===== src/rtl/piso_bit_feeder_if.sv =====
// piso_bit_feeder_if
// Handshake and serial-line bundle of the parallel-in/serial-out feeder.
// The master side is the upstream word producer plus the serial consumer;
// the slave side is the feeder itself.
interface piso_bit_feeder_if #(
  parameter int WIDTH = 8
) ();

  logic [WIDTH-1:0] DATA_IN;
  logic             DATA_VALID;
  logic             DATA_READY;
  logic             SER_OUT;
  logic             SER_VALID;
  logic             WORD_DONE;

  modport master (
    output DATA_IN,
    output DATA_VALID,
    input  DATA_READY,
    input  SER_OUT,
    input  SER_VALID,
    input  WORD_DONE
  );

  modport slave (
    input  DATA_IN,
    input  DATA_VALID,
    output DATA_READY,
    output SER_OUT,
    output SER_VALID,
    output WORD_DONE
  );

endinterface


===== src/rtl/piso_bit_feeder.sv =====
// piso_bit_feeder
// Takes WIDTH-bit words over a valid/ready handshake and plays them out one
// bit per clock on a registered serial line feeding the 1101 detector.
// Between words the line sits at IDLE_LEVEL with SER_VALID low.
// Optional feature: define PISO_PARITY_EN to append one even-parity bit to
// every word (adds the PAR state; WORD_DONE then marks the parity cycle).
module piso_bit_feeder #(
  parameter int   WIDTH      = 8,
  parameter bit   MSB_FIRST  = 1'b1,
  parameter logic IDLE_LEVEL = 1'b0
) (
  input  logic               CLK,
  input  logic               RST,
  piso_bit_feeder_if.slave   bus
);

  localparam int CNT_W = (WIDTH > 1) ? $clog2(WIDTH) : 1;
  // Counter value while the final data bit is on the line, and the one before it
  localparam logic [CNT_W-1:0] LAST_BIT = CNT_W'(WIDTH - 1);
  localparam logic [CNT_W-1:0] PRE_LAST = CNT_W'(WIDTH - 2);

`ifdef PISO_PARITY_EN
  typedef enum logic [1:0] {
    ST_IDLE  = 2'd0,
    ST_SHIFT = 2'd1,
    ST_PAR   = 2'd2
  } state_t;
`else
  typedef enum logic [0:0] {
    ST_IDLE  = 1'b0,
    ST_SHIFT = 1'b1
  } state_t;
`endif

  state_t           state_q, state_d;
  logic [WIDTH-1:0] shift_q, shift_d;
  logic [CNT_W-1:0] cnt_q, cnt_d;
  logic             ser_out_q, ser_out_d;
  logic             ser_valid_q, ser_valid_d;
  logic             word_done_q, word_done_d;
`ifdef PISO_PARITY_EN
  logic             parity_q, parity_d;
`endif

  logic             data_ready;
  logic             accept;
  logic             last_bit;

  // The shift register holds the bits still to be sent; the bit on the line
  // lives in ser_out_q, so loading puts bit 0 out and keeps the remainder.
  logic             load_bit;
  logic [WIDTH-1:0] load_rest;
  logic             step_bit;
  logic [WIDTH-1:0] step_rest;

  assign load_bit  = MSB_FIRST ? bus.DATA_IN[WIDTH-1] : bus.DATA_IN[0];
  assign load_rest = MSB_FIRST ? {bus.DATA_IN[WIDTH-2:0], 1'b0}
                               : {1'b0, bus.DATA_IN[WIDTH-1:1]};
  assign step_bit  = MSB_FIRST ? shift_q[WIDTH-1] : shift_q[0];
  assign step_rest = MSB_FIRST ? {shift_q[WIDTH-2:0], 1'b0}
                               : {1'b0, shift_q[WIDTH-1:1]};

  assign last_bit  = (cnt_q == LAST_BIT);
  assign accept    = bus.DATA_VALID && data_ready;

  // Ready is high when idle, on the parity cycle, and on the last data bit
  // only when that bit can hand off directly to the next word.
  always_comb begin
    data_ready = 1'b0;
    case (state_q)
      ST_IDLE:  data_ready = 1'b1;
`ifdef PISO_PARITY_EN
      ST_SHIFT: data_ready = 1'b0;
      ST_PAR:   data_ready = 1'b1;
`else
      ST_SHIFT: data_ready = last_bit;
`endif
      default:  data_ready = 1'b0;
    endcase
  end

  // Next-state and next-output logic; an accepted word always restarts at
  // bit 0 regardless of which state granted ready.
  always_comb begin
    state_d     = state_q;
    shift_d     = shift_q;
    cnt_d       = cnt_q;
    ser_out_d   = IDLE_LEVEL;
    ser_valid_d = 1'b0;
    word_done_d = 1'b0;
`ifdef PISO_PARITY_EN
    parity_d    = parity_q;
`endif

    if (accept) begin
      state_d     = ST_SHIFT;
      shift_d     = load_rest;
      cnt_d       = '0;
      ser_out_d   = load_bit;
      ser_valid_d = 1'b1;
`ifdef PISO_PARITY_EN
      parity_d    = ^bus.DATA_IN;
`endif
    end else begin
      case (state_q)
        ST_IDLE: begin
          state_d = ST_IDLE;
        end
        ST_SHIFT: begin
          if (!last_bit) begin
            shift_d     = step_rest;
            cnt_d       = cnt_q + CNT_W'(1);
            ser_out_d   = step_bit;
            ser_valid_d = 1'b1;
`ifdef PISO_PARITY_EN
            word_done_d = 1'b0;
`else
            word_done_d = (cnt_q == PRE_LAST);
`endif
          end else begin
`ifdef PISO_PARITY_EN
            state_d     = ST_PAR;
            ser_out_d   = parity_q;
            ser_valid_d = 1'b1;
            word_done_d = 1'b1;
`else
            state_d     = ST_IDLE;
            cnt_d       = '0;
`endif
          end
        end
`ifdef PISO_PARITY_EN
        ST_PAR: begin
          state_d = ST_IDLE;
          cnt_d   = '0;
        end
`endif
        default: begin
          state_d = ST_IDLE;
          cnt_d   = '0;
        end
      endcase
    end
  end

  // State and output registers; reset drops any partial word at once.
  always_ff @(posedge CLK or negedge RST) begin
    if (!RST) begin
      state_q     <= ST_IDLE;
      shift_q     <= '0;
      cnt_q       <= '0;
      ser_out_q   <= IDLE_LEVEL;
      ser_valid_q <= 1'b0;
      word_done_q <= 1'b0;
`ifdef PISO_PARITY_EN
      parity_q    <= 1'b0;
`endif
    end else begin
      state_q     <= state_d;
      shift_q     <= shift_d;
      cnt_q       <= cnt_d;
      ser_out_q   <= ser_out_d;
      ser_valid_q <= ser_valid_d;
      word_done_q <= word_done_d;
`ifdef PISO_PARITY_EN
      parity_q    <= parity_d;
`endif
    end
  end

  assign bus.DATA_READY = data_ready;
  assign bus.SER_OUT    = ser_out_q;
  assign bus.SER_VALID  = ser_valid_q;
  assign bus.WORD_DONE  = word_done_q;

endmodule


===== src/flat_wrapper.sv =====
// flat-port wrapper written by rule: the top's interface ports become plain ports
module piso_bit_feeder_flat 
#(
  parameter int   WIDTH      = 8,
  parameter bit   MSB_FIRST  = 1'b1,
  parameter logic IDLE_LEVEL = 1'b0
)
  (CLK, RST, bus_DATA_IN, bus_DATA_VALID, bus_DATA_READY, bus_SER_OUT, bus_SER_VALID, bus_WORD_DONE);
  piso_bit_feeder_if #(.WIDTH(WIDTH)) bus_i ();
  input  logic CLK;
  input  logic RST;
  input wire logic [$bits(bus_i.DATA_IN)-1:0] bus_DATA_IN;
  input wire logic [$bits(bus_i.DATA_VALID)-1:0] bus_DATA_VALID;
  output wire logic [$bits(bus_i.DATA_READY)-1:0] bus_DATA_READY;
  output wire logic [$bits(bus_i.SER_OUT)-1:0] bus_SER_OUT;
  output wire logic [$bits(bus_i.SER_VALID)-1:0] bus_SER_VALID;
  output wire logic [$bits(bus_i.WORD_DONE)-1:0] bus_WORD_DONE;
  assign bus_i.DATA_IN = bus_DATA_IN;
  assign bus_i.DATA_VALID = bus_DATA_VALID;
  assign bus_DATA_READY = bus_i.DATA_READY;
  assign bus_SER_OUT = bus_i.SER_OUT;
  assign bus_SER_VALID = bus_i.SER_VALID;
  assign bus_WORD_DONE = bus_i.WORD_DONE;
  piso_bit_feeder #(.WIDTH(WIDTH), .MSB_FIRST(MSB_FIRST), .IDLE_LEVEL(IDLE_LEVEL)) u_core (.CLK(CLK), .RST(RST), .bus(bus_i));
endmodule

===== config.mk =====
export PLATFORM = ihp-sg13g2
export DESIGN_NAME = piso_bit_feeder_flat
export DESIGN_NICKNAME = d
export VERILOG_FILES = /design/src/rtl/piso_bit_feeder_if.sv /design/src/rtl/piso_bit_feeder.sv /design/src/flat_wrapper.sv
export SDC_FILE = /design/constraint.sdc
export NUM_CORES = 1
export LEC_CHECK = 0
export ABC_AREA = 0
export BUFFER_PORTS_ARGS = -buffer_cell sg13g2_buf_2
export CORE_AREA = 20 20 83 86
export DETAILED_ROUTE_END_ITERATION = 7
export DIE_AREA = 0 0 103 106
export HOLD_SLACK_MARGIN = 0.06
export SYNTH_ARGS = -nofsm -noshare
export SYNTH_HDL_FRONTEND = slang
export SYNTH_SLANG_ARGS = --single-unit

===== constraint.sdc =====
create_clock -name CLK -period 1.05 [get_ports CLK]
set_clock_uncertainty 0.15 [all_clocks]
set_input_delay 0.105 -clock CLK [delete_from_list [all_inputs] [get_ports CLK]]
set_output_delay 0.105 -clock CLK [all_outputs]
set_load 0.03 [all_outputs]

==> out/metrics.cfg, run 1 <==
[outcome]
run_status=finished, final reports clean

[clock_tree]
clockBufferDepth=2
clock-root-buffer=buf_2
clk_pin_slew_ns=0.08
cts_buffers=3
cts_tree=done
clock_latency_ns=0.18
htreeDepth=1
clock-sinks=13

[sta]
fmax_mhz=1010
layout_worst_path_cycle_share=0.946
relSlewSlack=0.951
drv_fanout=0
fin_ws_ns=0.0568
finalCriticalPeriod_ns=0.993
rsz0062_at_grt=no
hold_violations=0
slew_viol_final=0
setup_viol=0
fin_tns_setup_ns=0
tightest_slew_ns=0.124

[yosys]
synth_flop_cell=dfrbpq_1
ys_seq_area_frac=0.584
ys_ff_latch=13
ys_types=15
yosysTopAreaCell=dfrbpq_1
synth_nets=59
synth_commonest_cells=dfrbpq_1 (13), mux2_1 (13), nand2_1 (5)
yosysWarnings=1
synth_area_sq_um=1090
syn_inst=48
synth.avg_cell_area_sq_um=22.7
synth.area.top_cells=dfrbpq_1 (58%), mux2_1 (22%), nand2_1 (3.3%)
synth_top_cell_area_share=0.584

[critical_path]
cp.required_ns=0.79
crit_type=register to output port
crit_path_start_kind=register
cp.arrival_ns=0.74
end_kind=output port
crit_fanout=4

[floorplanning]
rows=16
die_w_microns=103
coreArea_sq_um=3770
die_area_sq_um=10900
die_h_microns=106
io_pins=15
start_util=0.289
nWellTaps=0

[grt]
grt_max_degree=9
grt_usage=0.0250
grt_pass1_wl_mm=2.87
grt_pass1_vias=467
antenna_found_initial=0
overflow=0

[pwr]
powerDensity_nw_per_um2=1240
combPwrFrac=0.328
p_switching_uw=410
intPower_uw=1350
pwr-share-clk=0.090
ir_drop_mv=6.16
power_leakage_uw=0.154
p_total_uw=1760
switching_share=0.233
seqPwrFrac=0.581

[hold_path]
hold_class=input pin to register

[final_layout]
area_delta_synth_final_pct=30.8
layout.nets=92
multi_input_comb_area_sq_um=405
n_antenna_cell=0
fill_cells=242
regArea_sq_um=639
drive_above_1_share=0.263

[route]
viasPerCell=5.26
vias=421
drt_iter0_drc=22
routedWlPerCell_microns=21.7
wl_mm=1.74
ant_nets=0
drc=0
detail_route.first_pass.iterations=4

[run]
drv_cap=0

[placed_design]
gp_congestion=0.490
pre_cts_slack_ns=0.0512
io_buffers=14
hpwl_mm=1.33

## repair_timing
item                                   CTS  global route
setup buffers                            2             1
resized for setup                        1             1
setup endpoints to repair                1             3
hold buffers                             8             0
pin swaps                                1             1
endpoints found under the hold margin   13             0
## power groups by stage
stage	Combinational [uW]	Sequential [uW]	Clock, uW
3_5_place_dp	534	1040	0
6_report	579	1020	159
2_1_floorplan	361	1070	0
4_1_cts	578	1020	166
3_3_place_gp	525	1040	0
5_1_grt	635	1040	184
## stage by stage
| step | hold WS, ns | instances | utilization | instance area [sq um] |
|---|---|---|---|---|
| after floorplan | 0.0520 | 48 | - | 1090 |
| final | 0.0633 | 80 | 0.378 | 1430 |
| after CTS | 0.0611 | 79 | 0.375 | 1420 |
| after detailed placement | 0.136 | 65 | 0.327 | 1230 |
| after global routing | 0.0650 | 80 | 0.378 | 1430 |
| after global placement | 0.144 | 65 | 0.327 | 1230 |
## worst paths after layout
| kind | from | end | slack [ns] | cells past startpoint |
|---|---|---|---|---|
| max in group asynchronous | RST | u_core.shift_q[6] | 0.18 | 3 |
| setup reg to reg | u_core.cnt_q[2] | u_core.shift_q[2] | 0.06 | 4 |
| hold reg to reg | u_core.shift_q[1] | u_core.shift_q[1] | 0.16 | 2 |
| hold / removal | bus_DATA_IN[3] | u_core.shift_q[4] | 0.06 | 3 |
| setup / recovery | u_core.cnt_q[2] | bus_DATA_READY | 0.06 | 3 |
| min in group asynchronous | RST | u_core.cnt_q[2] | 0.37 | 2 |
## flip-flops by register name, summed over array words and instances (netlist names)
signal                flops
u_core.bus.SER_OUT        1
u_core.bus.SER_VALID      1
u_core.bus.WORD_DONE      1
u_core.cnt_q              3
u_core.shift_q            7
## layer usage
layer	wire [microns]	track usage
Metal3	748	0.0385
Metal5	0	0
Metal2	967	0.0657
Metal4	22	0
## layout make-up
cell class / count / area share
inverter: 2 / 0.00763
timing repair buffer: 30 / 0.238
clock buffer: 3 / 0.0191
clock inverter: 1 / 0.00382
sequential: 13 / 0.448
multi-input combinational: 31 / 0.284
## logic make-up (layout without fill, tap and decap cells)
family / Yosys count / count (layout) / synth area share
buf+inv: 4 / 36 / 0.0449
xor+xnor: 2 / 2 / 0.0266
compound gates: 4 / 4 / 0.0365
mux: 13 / 13 / 0.216
simple gates: 12 / 12 / 0.0915
flops: 13 / 13 / 0.584
## worst max-delay path: stages, from the launching register on
cell and delay [ns]:
dfrbpq_2 0.22, nand3_1 0.13, nand2_2 0.09, buf_4 0.12
## cells in the final DEF, fill, tap and decap left out, types with 2 or more instances in the layout
cell,n
a22oi_1,2
dfrbpq_1,12
mux2_1,13
dlygate4sd3_1,8
o21ai_1,2
nand2_1,5
buf_2,17
buf_1,6
xor2_1,2
inv_1,3
nand2b_1,2
Note: power is estimated with default switching activity, not from simulation.
==> run 2, diff against run 1 <==
==> constraint.sdc (replaced) <==
create_clock -name CLK -period 1.05 [get_ports CLK]
set_clock_uncertainty 0.15 [all_clocks]
set_input_delay 0.21 -clock CLK [delete_from_list [all_inputs] [get_ports CLK]]
set_output_delay 0.21 -clock CLK [all_outputs]
set_load 0.03 [all_outputs]
==> run 2 against run 1 <==
- sequential cell count unchanged
- highest routed layer unchanged
- first-iteration DRC count down 45%
- setup slack worse by 0.035 ns
- utilization down 2.5 points
- final cell count down 7.5%
- hold slack better by 0.050 ns
- routed wire length up 0.12%
==> out/metrics.cfg, run 2 (synthesis gave the netlist of run 1 again) <==
[outcome]
run_status=finished, final reports clean

[pwr]
ir_drop_mv=5.41
powerDensity_nw_per_um2=1340
power_leakage_uw=0.160

[grt]
antenna_found_initial=0
grt_max_degree=9
grt_usage=0.0251
grt_pass1_wl_mm=2.83
overflow=0
grt_pass1_vias=456

[critical_path]
end_kind=output port
crit_fanout=2
crit_type=register to output port
cp.required_ns=0.69
critPathLaunch=u_core.cnt_q[2]
crit_path_start_kind=register
cp.arrival_ns=0.67
r2r-start=u_core.cnt_q[2]

[floorplanning]
die_h_microns=106
io_pins=15
die_w_microns=103
start_util=0.289
nWellTaps=0
rows=16
die_area_sq_um=10900
coreArea_sq_um=3770

[sta]
relSlewSlack=0.950
rsz0062_at_grt=yes
fin_ws_ns=0.0221
layout_worst_path_cycle_share=0.979
drv_fanout=0
tightest_slew_ns=0.126
finalCriticalPeriod_ns=1.03
setup_viol=0
hold_violations=0
slew_viol_final=0
fmax_mhz=973

[placed_design]
dp.cells=66
pre_cts_slack_ns=0.0722
gp_congestion=0.487
hpwl_mm=1.37
io_buffers=14

[clock_tree]
clock-root-buffer=buf_2
cts_tree=done
clockBufferDepth=2
cts_buffers=3
clock-sinks=13
htreeDepth=1
clock_latency_ns=0.17
clk_pin_slew_ns=0.07

[route]
viasPerCell=5.59
wl_metal4_microns=39
drc=0
route.metal3.wl_microns=786
wl_mm=1.74
routed.top_layer=Metal4
drt_iter0_drc=12
wl_metal2_microns=913
routedWlPerCell_microns=23.5
detail_route.first_pass.iterations=4
ant_nets=0
vias=414

[final_layout]
largest-register=u_core.shift_q
layout.nets=86
regArea_sq_um=639
drive_above_1_share=0.297
n_antenna_cell=0
fin_cells=74
layout_common_cells=buf_2 (18), mux2_1 (13), dfrbpq_1 (12), buf_1 (6), nand2_1 (5)
largest_reg_flops=7
final_common_cell=buf_2
multi_input_comb_area_sq_um=405
area_delta_synth_final_pct=22.0
fill_cells=246
reg_top3=u_core.shift_q x7, u_core.cnt_q x3

[run]
drv_cap=0

[hold_path]
hold_class=input pin to async pin

## run 2: metrics by stage
stage | utilization | power, uW | hold WS, ns | setup TNS (ns) | instance area, sq um
6_report | 0.352 | 1780 | 0.113 | 0 | 1330
5_1_grt | 0.352 | 1890 | 0.102 | -0.132 | 1330
4_1_cts | 0.348 | 1790 | 0.114 | -0.00400 | 1310
3_5_place_dp | 0.329 | 1580 | 0.144 | 0 | 1240
3_3_place_gp | 0.329 | 1570 | 0.144 | 0 | 1240
2_1_floorplan | - | 1430 | 0.121 | 0 | 1090
## run 2: path summary, 6_finish.rpt
| path | slack (ns) | end | cells past startpoint |
|---|---|---|---|
| setup / recovery | 0.02 | bus_DATA_READY | 3 |
| hold / removal | 0.11 | u_core.bus.SER_VALID | 1 |
| setup reg to reg | 0.03 | u_core.shift_q[7] | 5 |
| hold reg to reg | 0.16 | u_core.shift_q[1] | 2 |
| max in group asynchronous | 0.44 | u_core.shift_q[6] | 2 |
| min in group CLK | 0.15 | u_core.bus.SER_OUT | 3 |
## run 2: metal layers
layer / vias up / global-route usage
Metal3: 4 / 0.0355
Metal2: 185 / 0.0703
Metal1: 225 / -
Metal5: - / 0
Metal4: 0 / 0
## run 2: layout make-up
type	instances	area share
clock buffers	3	0.0205
clock inverters	1	0.00409
inverters	2	0.00819
multi-input cells	31	0.304
flip-flops and latches	13	0.480
repair buffers	24	0.183
## run 2: timing repair
| item | in CTS | in global routing |
|---|---|---|
| pin swaps | 1 | 1 |
| hold endpoints to repair | 1 | 0 |
| setup endpoints to repair | 1 | 6 |
| setup buffers | 1 | 2 |
| hold buffers | 1 | 0 |
| resized for setup | 3 | 1 |
## run 2: worst max-delay path, stage by stage, from the launching register on
cell and delay, ns:
dfrbpq_1 0.20, nand3_1 0.13, nand2_2 0.08, buf_8 0.09
## run 2: report_power, final
part | internal (uW) | total, uW | switching [uW]
combinational | 353 | 607 | 254
clock | 60.3 | 159 | 98.1
sequential | 955 | 1020 | 60.6
==> run 3, diff against run 2 <==
--- a/config.mk
+++ b/config.mk
@@ -11,6 +11,7 @@
 export DETAILED_ROUTE_END_ITERATION = 7
 export DIE_AREA = 0 0 103 106
 export HOLD_SLACK_MARGIN = 0.06
+export REMOVE_ABC_BUFFERS = 1
 export SYNTH_ARGS = -nofsm -noshare
 export SYNTH_HDL_FRONTEND = slang
 export SYNTH_SLANG_ARGS = --single-unit
==> run 3 against run 2 <==
- die area is the same
- non-clock buffer count unchanged
- global-route usage is 0.067 points higher
- utilization rose by 0.14 points
- hold slack gained 0.0053 ns
- clock power up 3%
- clock-buffer cell count unchanged
- first-iteration DRC count decreased by 50%
- fmax shrank 1.3%
- power grew 0.78%
- largest power group unchanged
==> out/metrics.cfg, run 3 (synthesis gave the netlist of run 1 again) <==
[outcome]
run_status=finished, final reports clean

[placed_design]
hpwl_mm=1.40
gp_congestion=0.502
placed_cell_area_sq_um=1230
io_buffers=14
pre_cts_slack_ns=0.0462

[pwr]
p_total_uw=1790
powerDensity_nw_per_um2=1340
power_leakage_uw=0.160
ir_drop_mv=6.01

[route]
wl_metal4_microns=16
route.metal3.wl_microns=748
drc=0
wl_mm=1.82
detail_route.first_pass.iterations=4
ant_nets=0
vias=417
routedWlPerCell_microns=24.6
viasPerCell=5.64
drt_iter0_drc=6
wl_metal2_mm=1.06

[final_layout]
reg_top3=u_core.shift_q x7, u_core.cnt_q x3
largest_reg_flops=7
layout_common_cells=buf_2 (17), mux2_1 (13), dfrbpq_1 (12), buf_1 (6), nand2_1 (5)
final_common_cell=buf_2
regArea_sq_um=639
area_delta_synth_final_pct=22.5
n_antenna_cell=0
drive_above_1_share=0.297
layout.nets=86
fill_cells=242
stdcell_area_sq_um=1340
largest-register=u_core.shift_q
multi_input_comb_area_sq_um=405

[grt]
grt_usage=0.0258
antenna_found_initial=0
overflow=0
grt_pass1_vias=442
grt_max_degree=9
grt_pass1_wl_mm=2.85

[sta]
rsz0062_at_grt=yes
tightest_slew_ns=0.125
holdWs_ns=0.118
hold_violations=0
drv_fanout=0
fin_ws_ns=0.00842
setup_viol=0
finalCriticalPeriod_ns=1.04
relSlewSlack=0.950
fmax_mhz=960
layout_worst_path_cycle_share=0.992
slew_viol_final=0

[clock_tree]
cts_tree=done
clock_latency_ns=0.18
cts_buffers=3
clock-root-buffer=buf_2
htreeDepth=1
clock-sinks=13
clockBufferDepth=2
clk_pin_slew_ns=0.07

[floorplanning]
die_h_microns=106
die_w_microns=103
io_pins=15
nWellTaps=0
die_area_sq_um=10900
rows=16
start_util=0.289
coreArea_sq_um=3770

[critical_path]
crit_fanout=2
crit_type=register to output port
ff2ff_path_depth=5
cp.required_ns=0.69
end_kind=output port
crit_path_start_kind=register
cp.arrival_ns=0.68

[hold_path]
hold_class=input pin to async pin

[run]
drv_cap=0

-- run 3: critical path: stages (launching register included) --
cell and delay [ns]:
dfrbpq_1 0.20, nand3_1 0.14, nand2_2 0.08, buf_8 0.09
-- run 3: layout make-up --
| class | instances | share of cell area |
|---|---|---|
| Timing Repair Buffer | 24 | 0.186 |
| Inverter | 2 | 0.00815 |
| Clock inverter | 1 | 0.00408 |
| Clock buffer | 3 | 0.0204 |
| Sequential cell | 13 | 0.478 |
| Multi-Input combinational cell | 31 | 0.303 |
-- run 3: path summary, 6_finish.rpt --
check                                        from              endpoint  slack [ns]
worst max-delay path              u_core.cnt_q[2]        bus_DATA_READY       0.008
worst min-delay path                          RST  u_core.bus.WORD_DONE        0.12
worst max register to register    u_core.cnt_q[2]     u_core.shift_q[4]        0.02
worst min register to register  u_core.shift_q[1]     u_core.shift_q[1]        0.17
max in group asynchronous                     RST     u_core.shift_q[3]        0.47
min in group CLK                   bus_DATA_IN[7]    u_core.bus.SER_OUT        0.14
-- run 3: repair_timing --
action,CTS,global route
setup buffers,2,1
hold buffers,1,0
endpoints found under the hold margin,1,0
resized for setup,3,1
setup endpoints to repair,1,7
pin swaps,1,0
-- run 3: through the flow --
stage / utilization / TNS, ns / std cells
final: 0.354 / 0 / 74
after global routing: 0.354 / -0.202 / 74
after CTS: 0.351 / -0.0101 / 73
after detailed placement: 0.326 / 0 / 66
after global placement: 0.326 / 0 / 66
after floorplan: - / 0 / 46
-- run 3: where the power goes --
| part | switching, uW | total [uW] | internal [uW] |
|---|---|---|---|
| Combinational | 261 | 616 | 355 |
| Sequential | 60.7 | 1020 | 954 |
| Clock | 103 | 163 | 60.4 |
| Total | 425 | 1790 | 1370 |
-- run 3: per-layer routing --
layer / GRT usage / part of all wire / vias to the layer above
Metal3: 0.0339 / 0.41 / 4
Metal4: 0 / 0.0088 / 0
Metal2: 0.0759 / 0.58 / 187
Metal5: 0 / 0 / -
Metal1: - / - / 226
